--- config.mk ---
export PLATFORM = asap7
export DESIGN_NAME = ma_mem_ctrl
export DESIGN_NICKNAME = d
export VERILOG_FILES = /design/src/rtl/ma_mem_ctrl.sv
export SDC_FILE = /design/constraint.sdc
export NUM_CORES = 1
export LEC_CHECK = 0
export BUFFER_PORTS_ARGS = -buffer_cell BUFx2_ASAP7_75t_R
export CAP_MARGIN = 30
export CORE_MARGIN = 1.5
export CORE_UTILIZATION = 40
export CORNER = BC
export DETAILED_ROUTE_END_ITERATION = 8
export PLACE_DENSITY_LB_ADDON = 0.12
export REMOVE_ABC_BUFFERS = 1
export SYNTH_ARGS = -nofsm -noshare
export SYNTH_HDL_FRONTEND = slang
export SYNTH_SLANG_ARGS = --single-unit
--- constraint.sdc ---
# times in ps, capacitances in fF
create_clock -name clk -period 290 [get_ports clk]
set_input_delay 14.5 -clock clk [delete_from_list [all_inputs] [get_ports clk]]
set_output_delay 14.5 -clock clk [all_outputs]
set_load 3 [all_outputs]
--- src/rtl/ma_mem_ctrl.sv ---
// RV32I memory-access-stage controller: req/ack sequencing, alignment checks, strobes and load formatting.
// Define MA_PERF_CNT_EN to build the stall/access performance counters.
module ma_mem_ctrl #(
    parameter int unsigned TIMEOUT_CYCLES = 255,
    parameter int unsigned TIMEOUT_W      = 8
) (
    input  logic        clk,
    input  logic        reset_n,
    input  logic        ma_valid,
    input  logic        Load_in,
    input  logic        MemRW_in,
    input  logic [2:0]  funct3_in,
    input  logic [31:0] ALU_Result_in,
    input  logic [31:0] DataB_in,
    output logic        mem_req,
    output logic        mem_we,
    output logic [31:0] mem_addr,
    output logic [31:0] mem_wdata,
    output logic [3:0]  mem_wstrb,
    input  logic        mem_ack,
    input  logic [31:0] mem_rdata,
    output logic        stall,
    output logic [31:0] load_data,
    output logic        load_valid,
    output logic        misalign_err,
    output logic        bus_err,
    output logic        wb_kill,
    output logic [31:0] perf_stall_cnt,
    output logic [31:0] perf_access_cnt
);

    localparam int unsigned XLEN = 32;
    localparam int unsigned SW   = XLEN / 8;

    typedef enum logic [1:0] {
        IDLE   = 2'd0,
        ACCESS = 2'd1,
        DONE   = 2'd2
    } state_t;

    state_t               state;
    logic [TIMEOUT_W-1:0] to_cnt;
    logic                 is_load_q;
    logic [2:0]           f3_q;
    logic [1:0]           off_q;

    logic                 acc;
    logic                 is_store;
    logic                 bad;
    logic                 start;
    logic [1:0]           off;
    logic [SW-1:0]        wstrb_c;
    logic [XLEN-1:0]      wdata_c;
    logic [XLEN-1:0]      fmt_c;
    logic                 timeout_hit;

    assign off         = ALU_Result_in[1:0];
    assign is_store    = MemRW_in;
    assign acc         = ma_valid & (Load_in | MemRW_in);
    assign start       = (state == IDLE) & acc & ~bad;
    assign timeout_hit = (to_cnt == TIMEOUT_W'(TIMEOUT_CYCLES - 1));

    // Alignment and encoding legality; a store never takes the unsigned encodings.
    always_comb begin
        bad = 1'b0;
        if (funct3_in[1:0] == 2'b01 && off[0]) bad = 1'b1;
        if (funct3_in[1:0] == 2'b10 && off != 2'b00) bad = 1'b1;
        if (funct3_in == 3'b011 || funct3_in[2:1] == 2'b11) bad = 1'b1;
        if (is_store && funct3_in[2]) bad = 1'b1;
    end

    // Byte-lane strobes and store-data replication.
    always_comb begin
        wstrb_c = 4'b1111;
        wdata_c = DataB_in;
        if (is_store) begin
            case (funct3_in[1:0])
                2'b00: begin
                    wstrb_c = 4'(4'b0001 << off);
                    wdata_c = {4{DataB_in[7:0]}};
                end
                2'b01: begin
                    wstrb_c = 4'(4'b0011 << off);
                    wdata_c = {2{DataB_in[15:0]}};
                end
                default: begin
                    wstrb_c = 4'b1111;
                    wdata_c = DataB_in;
                end
            endcase
        end
    end

    // Lane select and extension of the returned word.
    always_comb begin
        logic [7:0]  b;
        logic [15:0] h;
        case (off_q)
            2'd0:    b = mem_rdata[7:0];
            2'd1:    b = mem_rdata[15:8];
            2'd2:    b = mem_rdata[23:16];
            default: b = mem_rdata[31:24];
        endcase
        h = off_q[1] ? mem_rdata[31:16] : mem_rdata[15:0];
        case (f3_q)
            3'b000:  fmt_c = {{24{b[7]}}, b};
            3'b100:  fmt_c = {24'd0, b};
            3'b001:  fmt_c = {{16{h[15]}}, h};
            3'b101:  fmt_c = {16'd0, h};
            default: fmt_c = mem_rdata;
        endcase
    end

    // Reset forces stall low at once, even while an access is being presented.
    assign stall = reset_n & ((state == ACCESS) | start);

    always_ff @(posedge clk or negedge reset_n) begin
        if (!reset_n) begin
            state        <= IDLE;
            to_cnt       <= '0;
            is_load_q    <= 1'b0;
            f3_q         <= 3'd0;
            off_q        <= 2'd0;
            mem_req      <= 1'b0;
            mem_we       <= 1'b0;
            mem_addr     <= '0;
            mem_wdata    <= '0;
            mem_wstrb    <= '0;
            load_data    <= '0;
            load_valid   <= 1'b0;
            misalign_err <= 1'b0;
            bus_err      <= 1'b0;
            wb_kill      <= 1'b0;
        end else begin
            load_valid   <= 1'b0;
            misalign_err <= 1'b0;
            bus_err      <= 1'b0;
            wb_kill      <= 1'b0;
            case (state)
                IDLE: begin
                    if (acc && bad) begin
                        misalign_err <= 1'b1;
                        wb_kill      <= 1'b1;
                    end else if (start) begin
                        mem_req   <= 1'b1;
                        mem_we    <= is_store;
                        mem_addr  <= {ALU_Result_in[31:2], 2'b00};
                        mem_wdata <= wdata_c;
                        mem_wstrb <= wstrb_c;
                        is_load_q <= ~is_store;
                        f3_q      <= funct3_in;
                        off_q     <= off;
                        to_cnt    <= '0;
                        state     <= ACCESS;
                    end
                end
                ACCESS: begin
                    to_cnt <= to_cnt + TIMEOUT_W'(1);
                    if (mem_ack) begin
                        mem_req <= 1'b0;
                        mem_we  <= 1'b0;
                        if (is_load_q) begin
                            load_data  <= fmt_c;
                            load_valid <= 1'b1;
                        end
                        state <= DONE;
                    end else if (timeout_hit) begin
                        mem_req   <= 1'b0;
                        mem_we    <= 1'b0;
                        load_data <= '0;
                        bus_err   <= 1'b1;
                        wb_kill   <= 1'b1;
                        state     <= DONE;
                    end
                end
                DONE: begin
                    to_cnt <= '0;
                    state  <= IDLE;
                end
                default: state <= IDLE;
            endcase
        end
    end

`ifdef MA_PERF_CNT_EN
    // Free-running performance counters, wrapping at 2^32.
    always_ff @(posedge clk or negedge reset_n) begin
        if (!reset_n) begin
            perf_stall_cnt  <= '0;
            perf_access_cnt <= '0;
        end else begin
            if (stall) perf_stall_cnt <= perf_stall_cnt + 32'd1;
            if (start) perf_access_cnt <= perf_access_cnt + 32'd1;
        end
    end
`else
    assign perf_stall_cnt  = '0;
    assign perf_access_cnt = '0;
`endif

endmodule

==> Word level (Yosys, flattened, before mapping) <==
Index checks and enable logic that the tools add are counted.
{ "totals": {"elab_cells": 100, "inputBits": 105, "ff_bits": 120, "output_inout_bits": 171} }
{ "op_classes": {"n_mux": 39, "shifts": 2, "bitwise": 9, "eq_ne": 16, "n_reduce_logical": 18, "n_addsub": 1} }
{ "op_table": {"columns": ["operator", "n"], "rows": [
  ["$mux W32", 4],
  ["$pmux W32 S4", 1],
  ["$pmux W32 S2", 1],
  ["$pmux W8 S3", 2],
  ["$mux W1", 18],
  ["$mux W16", 1],
  ["$mux W8", 2],
  ["$reduce_and A3 Y1", 4],
  ["$add A8 B1 Y8 const B", 1],
  ["$eq A2 B2 Y1 const B", 4],
  ["$eq A8 B8 Y1 const B", 1],
  ["$mux W2", 4],
  ["$pmux W4 S2", 1],
  ["$eq A2 B1 Y1 const B", 3],
  ["$eq A3 B3 Y1 const B", 2],
  ["$logic_not A2 Y1", 3],
  ["$pmux W1 S2", 3],
  ["$reduce_bool A2 Y1", 3],
  ["$and A1 B1 Y1", 4],
  ["$logic_and A1 B1 Y1", 4],
  ["$mux W4", 1],
  ["$ne A2 B2 Y1 const B", 2],
  ["$pmux W2 S2", 1],
  ["$reduce_and A4 Y1", 1],
  ["other kinds (11)", 14]
]} }

==> Depth between registers and ports, before layout <==
Gate-level depths: netlist (run 1).
{ "logic_depth": {"ltp_word": 11, "mapped_depth": 8, "depth_no_buf": 5} }

==> Worst setup path before layout (run 1) <==
Ideal clock, no wire load.
{ "synth_path": {"path_type": "register -> register", "from": "register state[0]", "to": "register load_data[22]", "slack_ps": 88.3, "synth_period_minus_slack_ps": 201.7, "n_path_buf": 2, "t_required_ps": 275.1, "setup_ps": 14.9, "t_arrival_ps": 186.8, "path_stages_with_launch": 8, "path_cell_list": "DFFASRHQNx1 -> INVx1 -> NAND2x1 -> OR3x1 -> BUFx3 -> INVx2 -> BUFx2 -> AO32x1"} }
{ "synth_via": {"elab_chain_cells": 2} }
{ "synth_lines": {"columns": ["item", "line_no", "source"], "rows": [
  ["start: declaration", "41", "state_t state;"],
  ["start signal: assignment", "119", "state <= IDLE;"],
  ["start signal: assignment", "154", "state <= ACCESS;"],
  ["start signal: assignment", "166", "state <= DONE;"],
  ["$eq A2 B1 Y1", "139", "case (state)"],
  ["$reduce_and A3 Y1 (no line)", null, null],
  ["end signal: assignment", "163", "load_data <= fmt_c;"],
  ["end: declaration", "23", "output logic [31:0] load_data,"]
]} }
Every way passes these cells.
A chain may end at the register's enable or synchronous reset.

==> Worst setup path after layout (run 1) <==
{ "layout_path": {"from": "register state[0]", "to": "output stall"} }
{ "layout_via": {"elab_chain_cells": 5, "word_cells_on_any_way": 6, "classes_between": "eq/ne: 1; bitwise: 4; reduce/logical: 1"} }
{ "layout_lines": {"columns": ["item", "line_no", "source"], "rows": [
  ["$logic_not A2 Y1", "60", "assign start = (state == IDLE) & acc & ~bad;"],
  ["$and A1 B1 Y1 (2 in a row)", "60", null],
  ["$or A1 B1 Y1 *", "115", "assign stall = reset_n & ((state == ACCESS) | start);"],
  ["$and A1 B1 Y1 *", "115", null],
  ["end: declaration", "22", "output logic stall,"]
]} }
Every way passes the cells marked *; elsewhere a longest branch is shown, timed or not.

==> results of run 1 <==
metrics by stage:
step                worst slack, ps  setup TNS [ps]   util  instance area (um^2)
finish                         19.6               0  0.579                   144
global route                   6.22               0  0.579                   144
CTS                            11.4               0  0.578                   144
detailed placement             55.4               0  0.486                   121
global placement               55.9               0  0.486                   121
floorplan                     -61.1           -2766      -                   100
cell families (layout without fill, tap and decap cells):
family | after synthesis | count (layout) | synth area share
buf+inv | 256 | 645 | 0.148
flops | 120 | 120 | 0.450
other cells | 2 | 186 | 0.000865
simple gates | 203 | 203 | 0.180
compound gates | 210 | 210 | 0.221
timing repair:
action                                  CTS  global route
endpoints found under the setup margin    0             0
hold endpoints to repair                147             3
hold buffers                            244             3
resized for setup                         0             0
state kept, by name (all words and copies together), names as in the netlist, 2 cells and up:
register	flops
f3_q	3
load_data	32
mem_addr	30
mem_wdata	32
mem_wstrb	4
off_q	2
state	2
to_cnt	8
Yosys cell counts, drive strengths merged, types with 11 or more instances:
master / count
INV: 138
DFFASRHQN: 120
BUF: 118
AO21: 95
AND3: 61
AND2: 60
OR3: 38
OA211: 22
OA21: 21
AO32: 19
NAND2: 16
AO221: 13
OAI21: 11
power groups by stage:
stage | sequential, W | clock (W) | combinational [W]
detailed placement | 0.000976 | 0 | 0.00127
global placement | 0.000975 | 0 | 0.00127
finish | 0.000966 | 0.000675 | 0.00137
global route | 0.000975 | 0.000703 | 0.00143
floorplan | 0.000983 | 0 | 0.000863
CTS | 0.000966 | 0.000682 | 0.00137
critical path: stages, from the launching register on:
cell and delay (ps):
DFFASRHQNx1 68, NAND3x1 24, AOI21x1 11, AND2x2 40, OA21x2 31, BUFx2 17
path summary, 6_finish.rpt:
path | start | end | slack [ps] | cells past startpoint
setup / recovery | state[0]$_DFFE_PN0P_ | stall | 20 | 5
hold / removal | ALU_Result_in[1] | off_q[1]$_DFFE_PN0P_ | 2 | 5
setup reg to reg | state[0]$_DFFE_PN0P_ | load_data[23]$_DFFE_PN0P_ | 48 | 5
hold reg to reg | mem_we$_DFFE_PN0P_ | mem_we$_DFFE_PN0P_ | 39 | 1
max in group asynchronous | reset_n | mem_wdata[2]$_DFFE_PN0P_ | 229 | 5
min in group asynchronous | reset_n | load_data[0]$_DFFE_PN0P_ | 9 | 5
metal layers:
layer | routed length [um] | vias to the layer above | track usage
M5 | 142 | 0 | 0.0319
M3 | 1350 | 688 | 0.185
M6 | 0 | 0 | 0
M7 | 0 | - | 0
M2 | 1050 | 4923 | 0.205
M1 | - | 3513 | -
M4 | 341 | 154 | 0.0427
final cells by class:
class / count / area share
sequential: 120 / 0.316
timing repair buffer: 475 / 0.243
tap: 116 / 0.0235
tie: 186 / 0.0565
inverter: 138 / 0.0421
multi-input combinational: 413 / 0.282
clock buffer: 17 / 0.0234
clock inverter: 15 / 0.0127
==> results.md, run 1 <==
* Status: completed
* Vias post-DR at 9278
* Yosys reg bits at 120
* Maximum resistive drop on vdd at 6.55 mV
* Power per cell area at 20900 nW/um^2
* Syn_area_per_cell at 0.128 um^2
* Area contributors post-synth: DFFASRHQNx1, AO21x1, BUFx2, INVx1, AND3x1
* Synth-to-Final Area Change at 42.3%
* Register area share after synthesis at 0.450
* Vias in the first global route at 8636
* Total Power at 0.00301 W
* Crit path DAT at 256 ps
* Synth async-reset ratio at 1.00
* Crit path kind: flip-flop to output port
* Unrepaired setup endpoints after global routing: no
* Cts bufs inserted at 17
* Clock tree from TritonCTS: done
* Antenna Diode Count at 0
* Synth cell types at 32
* CP Capture Type: output port
* Clock root cell: BUFx4
* Top FF cell, synth: DFFASRHQNx1
* Clk buf depth at 2
* Clock transition at path regs at 11 ps
* Worst Max-Slew Pin Slew at 152 ps
* IO Pins at 276
* Max-Cap Viols at 0
* Fin crit period at 270 ps
* Hpwl dp at 1940 um
* Slew Limit Fails at 0
* Vias per cell at 6.27
* Core ar. at 249 um^2
* Filler Cells Inserted at 1423
* # setup viols final at 0
* # H-tree levels at 4
* Die area at 357 um^2
* Initial DRT Pass Iterations at 5
* Most frequent cells in the layout: BUFx2, INVx1, DFFASRHQNx1, TIEHIx1, AO21x1
* Area leader, netlist: DFFASRHQNx1
* Sink Count at 120
* Slew margin rel. at 0.525
* Combinational power share at 0.454
* WHS at 2.07 ps
* Leak at 72.1 nW
* Post-route insts no fill at 1480
* Setup Skew at 3.96 ps
* # placed instances at 1201
* Synth top area share at 0.450
* Initial Util at 0.407
* Drt initial violations at 218
* Synth warn at 1
* Setup Fix Bufs, Post-CTS at 0
* Num rows at 58
* Register area at 45.5 um^2
* Horiz. Die Dim at 18.9 um
* Gpl congestion at 0.544
* Area occupied by multi-input gates at 40.6 um^2
* Sw Ratio at 0.381
* First-pass GRT wire length at 4440 um
* Clk Latency, worst-skew pair at 62 ps
* Largest net degree at the start of global routing at 51
* Chip height at 18.9 um
* Final cycle utilization of the critical path at 0.932
* Mapped Area at 101 um^2
* P_int at 0.00186 W
* CP required at 276 ps
* DRC errors left at 0
* Post-Synthesis Cells at 791
* Worst setup SP type: flip-flop
* Power share of the sequential group at 0.321
* Commonest non-fill, non-tap cell in the layout: BUFx2
* PortBufs at 209
* Fmax at 3700 MHz
* Clock power frac at 0.224
* Final hold vios at 0
* Drt wl/cell at 1.95 um
* Sw Pwr at 0.00115 W
* Post-route ant nets at 0
* GRT Resource Usage Total at 0.0945
* GRT overflow at 0
* Max FO, Critical Path at 34
* Worst hold path type: primary input to flip-flop
* Layout cell share with drive strength beyond 1 at 0.458
* Final WL at 2880 um
* Fin nets at 1456
No activity file was read; power rests on OpenSTA's default activity.
==> inputs of run 2 (changes only) <==
--- a/config.mk
+++ b/config.mk
@@ -6,7 +6,7 @@
 export NUM_CORES = 1
 export LEC_CHECK = 0
 export BUFFER_PORTS_ARGS = -buffer_cell BUFx2_ASAP7_75t_R
-export CAP_MARGIN = 30
+export CAP_MARGIN = 20
 export CORE_MARGIN = 1.5
 export CORE_UTILIZATION = 40
 export CORNER = BC
==> constraint.sdc (replaced) <==
# times in ps, capacitances in fF
create_clock -name clk -period 290 [get_ports clk]
set_input_delay 14.5 -clock clk [delete_from_list [all_inputs] [get_ports clk]]
set_output_delay 14.5 -clock clk [all_outputs]
set_load 10 [all_outputs]
==> run 2 against run 1 <==
- die area did not move
- sequential cell count is the same
- core utilization rose by 0.076 points
- clock skew increased by 0.17 ps
- largest cell class unchanged
- setup slack improved by 5.7 ps
- worst hold slack worse by 0.31 ps
- combinational power rose by 41%
- non-clock buffer count fell by 2
- critical endpoint unchanged
- design area grew 0.13%
- wire length decreased by 1.2%
- highest routed layer unchanged
- global-route usage barely moved
- clock power grew 5.9%
==> results.md, run 2 (synthesis gave the netlist of run 1 again) <==
* Status: completed
* Vias in the first global route at 8615 (-0.24%)
* Sw Ratio at 0.467 (+0.0855)
* Worst hold path type: primary input to flip-flop
* Slew Limit Fails at 0 (unchanged)
* Register area at 45.5 um^2 (unchanged)
* Commonest non-fill, non-tap cell in the layout: BUFx2
* Clock root cell: BUFx4
* Area occupied by multi-input gates at 40.7 um^2 (+0.14%)
* Initial Util at 0.407 (unchanged)
* Fmax at 3780 MHz (+2.2%)
* Sw Pwr at 0.00169 W (+47%)
* Hold path startpoint: ALU_Result_in[1]
* Max-Cap Viols at 0 (unchanged)
* Power per cell area at 25100 nW/um^2 (+20%)
* Layout cell share with drive strength beyond 1 at 0.457 (-0.000796)
* PortBufs at 209 (unchanged)
* Largest regs: load_data x32, mem_wdata x32, mem_addr x30
* Core ar. at 249 um^2 (unchanged)
* # placed instances at 1201 (unchanged)
* Slew margin rel. at 0.567 (+0.0419)
* Final setup margin at 25.3 ps (+5.73 ps)
* Drt wl/cell at 1.92 um (-1.0%)
* Filler Cells Inserted at 1399 (-1.7%)
* Vias post-DR at 9249 (-0.31%)
* Post-route insts no fill at 1478 (-0.14%)
* Most frequent cells in the layout: BUFx2, INVx1, DFFASRHQNx1, TIEHIx1, AO21x1
* Cts bufs inserted at 17 (unchanged)
* Crit path kind: flip-flop to output port
* # setup viols final at 0 (unchanged)
* Synth-to-Final Area Change at 42.4%
* # H-tree levels at 4 (unchanged)
* Drt initial violations at 203 (-6.9%)
* Clk Latency, worst-skew pair at 62 ps (about the same)
* Post-route ant nets at 0 (unchanged)
* Max FO, Critical Path at 34 (unchanged)
* Die area at 357 um^2 (unchanged)
* Final WL at 2850 um (-1.2%)
* Vias per cell at 6.26 (-0.18%)
* Fin crit period at 265 ps (-5.73 ps)
* Sink Count at 120 (unchanged)
* Clock transition at path regs at 12 ps (about the same)
* M3 WL post-DR at 1330 um (-1.0%)
* Num rows at 58 (unchanged)
* CP Capture Type: output port
* M2 WL at 1020 um (-3.3%)
* Gpl congestion at 0.533 (-2.0%)
* DRC errors left at 0 (unchanged)
* Hpwl dp at 1940 um (about the same)
* GRT overflow at 0 (unchanged)
* Worst Max-Slew Pin Slew at 139 ps (-13.4 ps)
* Total Power at 0.00362 W (+20%)
* DR WL M4 at 360 um (+5.6%)
* Setup Fix Bufs, Post-CTS at 0 (unchanged)
* Fin nets at 1454 (-0.14%)
* Initial DRT Pass Iterations at 4 (-1)
* Maximum resistive drop on vdd at 8.51 mV (+30%)
* Reg2reg start: state[1]$_DFFE_PN0P_
* CP required at 276 ps (about the same)
* Chip height at 18.9 um (unchanged)
* Clk buf depth at 2 (unchanged)
* Largest net degree at the start of global routing at 118 (+130%)
* Critical path startpoint: state[1]$_DFFE_PN0P_
* Combinational power share at 0.533 (+0.079)
* Leak at 72.9 nW (+1.2%)
* Util after Layout at 0.580 (+0.000763)
* Crit path DAT at 250 ps (-6 ps)
* Clock tree from TritonCTS: done
* Final cycle utilization of the critical path at 0.913 (-0.0197)
* Horiz. Die Dim at 18.9 um (unchanged)
* P_int at 0.00193 W (+3.6%)
* Power share of the sequential group at 0.269 (-0.052)
* GRT Resource Usage Total at 0.0948 (+0.000240)
* Clock power frac at 0.198 (-0.026)
* Unrepaired setup endpoints after global routing: no
* Antenna Diode Count at 0 (unchanged)
* IO Pins at 276 (unchanged)
* Final hold vios at 0 (unchanged)
* Setup WS pre-CTS at 65.7 ps (+10.3 ps)
* First-pass GRT wire length at 4450 um (+0.29%)
* Worst setup SP type: flip-flop
* Setup Skew at 4.12 ps (+0.165 ps)
run 2: layer usage:
layer,track usage,up-vias,share of wire
M7,0,-,0
M6,0,0,0
M5,0.0321,0,0.048
M4,0.0427,173,0.13
M3,0.183,653,0.47
M2,0.209,4914,0.36
M1,-,3509,-
run 2: power by group through the flow:
stage	clock network, W	logic, W	registers, W
floorplan	0	0.00143	0.000983
global placement	0	0.00183	0.000981
detailed placement	0	0.00183	0.000983
CTS	0.000723	0.00193	0.000973
global route	0.000743	0.00200	0.000983
finish	0.000715	0.00193	0.000973
run 2: metrics by stage:
| stage | cell area (um^2) | hold WS [ps] | TNS (ps) |
|---|---|---|---|
| 6_report | 144 | 1.76 | 0 |
| 5_1_grt | 144 | 0.591 | 0 |
| 4_1_cts | 144 | 0.643 | 0 |
| 3_5_place_dp | 121 | 16.0 | 0 |
| 3_3_place_gp | 121 | 16.2 | 0 |
| 2_1_floorplan | 100 | -2.40 | -2766 |
run 2: worst paths after layout:
kind                                                  end  slack (ps)  cells past startpoint
worst max-delay path                                stall          25                      5
worst min-delay path                 off_q[1]$_DFFE_PN0P_           2                      5
worst max register to register   mem_wdata[3]$_DFFE_PN0P_          54                      6
worst min register to register         mem_we$_DFFE_PN0P_          39                      1
max in group asynchronous       load_data[30]$_DFFE_PN0P_         215                      7
min in group asynchronous        load_data[4]$_DFFE_PN0P_           8                      6
run 2: final cells by class:
| cell class | count | share of cell area |
|---|---|---|
| well taps | 116 | 0.0235 |
| tie cells | 186 | 0.0565 |
| clock buffers | 21 | 0.0283 |
| clock inverters | 11 | 0.00718 |
| flip-flops and latches | 120 | 0.316 |
| inverters | 138 | 0.0421 |
| repair buffers | 473 | 0.245 |
| multi-input cells | 413 | 0.282 |
run 2: critical path: stages (launching register included):
cell and delay [ps]:
DFFASRHQNx1 66, NAND3x1 27, AOI21x1 13, AND2x4 27
OA21x2 25, BUFx2 24
run 2: what timing repair did:
item,CTS,global route
gates resized for setup,1,0
hold buffers,245,0
endpoints found under the hold margin,228,0
endpoints found under the setup margin,1,0
==> inputs of run 3 (changes only) <==
==> constraint.sdc (replaced) <==
# times in ps, capacitances in fF
create_clock -name clk -period 230 [get_ports clk]
set_input_delay 11.5 -clock clk [delete_from_list [all_inputs] [get_ports clk]]
set_output_delay 11.5 -clock clk [all_outputs]
set_load 10 [all_outputs]
==> run 3 against run 2 <==
- cell count up 1.7%
- combinational power grew 28%
- first-iteration DRC count rose by 13%
- sequential share of layout area decreased by 0.46 points
- count of clock-buffer cells in the layout shrank 4
- total power up 25%
- core utilization up 0.86 points
- register-to-register slack got worse by 51 ps
- non-clock buffer count grew 25
- clock power increased by 19%
- via count increased by 1.6%
- design area grew 1.5%
- critical path type is now flip-flop to flip-flop
- critical endpoint is now mem_wdata[5]$_DFFE_PN0P_
- largest cell class unchanged
- highest routed layer unchanged
==> results.md, run 3 (synthesis gave the netlist of run 1 again) <==
* Sink Count at 120 (unchanged)
* Sw Pwr at 0.00215 W (+27%)
* Crit path DAT at 284 ps (+34 ps)
* GRT overflow at 0 (unchanged)
* Final WL at 2880 um (+1.4%)
* Setup TNS at 0 ps (unchanged)
* Vias in the first global route at 8856 (+2.8%)
* Setup Skew at 4.22 ps (+0.104 ps)
* Power share of the sequential group at 0.267 (-0.002)
* Final hold vios at 0 (unchanged)
* Drt initial violations at 230 (+13%)
* Worst Path Buf+Inv at 3 (+2)
* CP required at 287 ps (+11 ps)
* Reg2reg start: state[0]$_DFFE_PN0P_
* Fin nets at 1479 (+1.7%)
* Layout cell share with drive strength beyond 1 at 0.467 (+0.00978)
* Crit path kind: flip-flop to flip-flop
* Final setup margin at 2.47 ps (-22.9 ps)
* Worst path max stage delay at 43 ps (-23 ps)
* Most frequent cells in the layout: BUFx2, INVx1, DFFASRHQNx1, TIEHIx1, AO21x1
* Slew margin rel. at 0.630 (+0.0631)
* R2R setup slack at 2 ps (-51 ps)
* Worst hold path type: primary input to flip-flop
* CP Capture Type: flip-flop
* Post-route ant nets at 0 (unchanged)
* Die area at 357 um^2 (unchanged)
* Leak at 75.1 nW (+2.9%)
* # H-tree levels at 4 (unchanged)
* Vias post-DR at 9399 (+1.6%)
* Critical path startpoint: state[0]$_DFFE_PN0P_
* Worst path depth at 7 (+2)
* Clk buf depth at 2 (unchanged)
* End point of the critical path: mem_wdata[5]$_DFFE_PN0P_
* Largest regs: load_data x32, mem_wdata x32, mem_addr x30
* Clock root cell: BUFx4
* Hpwl dp at 1950 um (+0.64%)
* Reg2reg path depth at 7 (+1)
* Crit-path cells: BUFx3 -> NAND3x1 -> AO221x2 -> BUFx24 -> AND2x2 -> AO21x1 -> BUFx2
* Num rows at 58 (unchanged)
* Commonest non-fill, non-tap cell in the layout: BUFx2
* Crit-path slowest cell: DFFASRHQNx1
* Clock tree from TritonCTS: done
* Antenna Diode Count at 0 (unchanged)
* Chip height at 18.9 um (unchanged)
* Power per cell area at 30900 nW/um^2 (+23%)
* CP delay by family, top: buffers and inverters
* Reg2reg end: mem_wdata[5]$_DFFE_PN0P_
* Slew Limit Fails at 0 (unchanged)
* Synth-to-Final Area Change at 44.6%
* Filler Cells Inserted at 1405 (+0.43%)
* Fin crit period at 228 ps
* Vias per cell at 6.25 (about the same)
* P_int at 0.00237 W (+23%)
* Maximum resistive drop on vdd at 11.2 mV (+32%)
* Core ar. at 249 um^2 (unchanged)
* Max FO, Critical Path at 68 (+100%)
* First-pass GRT wire length at 4560 um (+2.3%)
* Initial Util at 0.407 (unchanged)
* Clock power frac at 0.188 (-0.010)
* Clock transition at path regs at 13 ps (about the same)
* Sw Ratio at 0.475 (+0.00889)
* Combinational power share at 0.545 (+0.012)
* IO Pins at 276 (unchanged)
* GRT Resource Usage Total at 0.0964 (+0.00164)
* Cts bufs inserted at 17 (unchanged)
* Final cycle utilization of the critical path at 0.989
* Initial DRT Pass Iterations at 4 (unchanged)
* Largest net degree at the start of global routing at 69 (-42%)
* PortBufs at 209 (unchanged)
* Gpl congestion at 0.552 (+3.5%)
* Max-Cap Viols at 0 (unchanged)
* Worst setup SP type: flip-flop
* Clk Latency, worst-skew pair at 62 ps (about the same)
* Horiz. Die Dim at 18.9 um (unchanged)
* # setup viols final at 0 (unchanged)
* Drt wl/cell at 1.92 um (-0.32%)
* Setup WS pre-CTS at 29.2 ps (-36.5 ps)
* Status: completed
* Fmax at 4400 MHz
* Worst Max-Slew Pin Slew at 118 ps (-20.2 ps)
* DRC errors left at 0 (unchanged)
run 3: cell count changes in the layout (fill, tap and decap cells not counted), sizes merged:
| cell | before | now |
|---|---|---|
| INV | 149 | 151 |
| BUF | 494 | 515 |
| CKINVDC | 0 | 2 |
run 3: layer usage:
layer | up-vias | global-route usage | wire [um]
M7 | - | 0 | 0
M1 | 3559 | - | -
M5 | 0 | 0.0331 | 137
M4 | 154 | 0.0402 | 342
M6 | 0 | 0 | 0
M2 | 5022 | 0.211 | 1050
M3 | 664 | 0.189 | 1360
run 3: timing repair:
item	CTS	global route
hold buffers	249	7
setup buffers	3	4
pin swaps	1	1
resized for setup	2	1
endpoints found under the hold margin	138	7
endpoints found under the setup margin	1	1
run 3: power by group through the flow:
stage                     Combinational [W]  Sequential (W)  Clock, W
after global routing                0.00255         0.00122  0.000888
after floorplan                     0.00180         0.00124         0
final                               0.00247         0.00121  0.000851
after CTS                           0.00246         0.00121  0.000862
after global placement              0.00233         0.00122         0
after detailed placement            0.00233         0.00122         0
run 3: worst min path at each step:
stage,from,to,slack (ps),cells after the start
final,funct3_in[0],misalign_err$_DFF_PN0_,1,4
after global routing,funct3_in[0],misalign_err$_DFF_PN0_,0.05,4
after CTS,mem_rdata[7],load_data[7]$_DFFE_PN0P_,-5,4
after detailed placement,reset_n,load_data[6]$_DFFE_PN0P_,22,1
after global placement,reset_n,load_data[6]$_DFFE_PN0P_,22,1
after floorplan,reset_n,bus_err$_DFF_PN0_,-5,0
run 3: area by class of cell:
cell class | count | area, um^2 | share of cell area
Clock buffer | 17 | 3.37 | 0.0230
Clock inverter | 15 | 1.82 | 0.0125
Inverter | 138 | 6.07 | 0.0415
Multi-Input combinational cell | 413 | 40.7 | 0.278
Sequential cell | 120 | 45.5 | 0.311
Tap cell | 116 | 3.38 | 0.0231
Tie cell | 186 | 8.14 | 0.0556
Timing Repair Buffer | 498 | 37.3 | 0.255
run 3: through the flow:
step	hold WS, ps	instances	instance area (um^2)	util	power [W]
CTS	-5.35	1492	145	0.585	0.00453
global placement	22.0	1209	122	0.490	0.00355
finish	1.28	1503	146	0.588	0.00452
detailed placement	21.6	1209	122	0.490	0.00355
global route	0.0529	1503	146	0.588	0.00466
floorplan	-5.40	857	100	-	0.00304
run 3: worst register-to-register path: stages (launching register included):
cell         delay (ps)
DFFASRHQNx1          43
BUFx3                16
NAND3x1               9
AO221x2              32
BUFx24               24
AND2x2               71
AO21x1               16
BUFx2                13
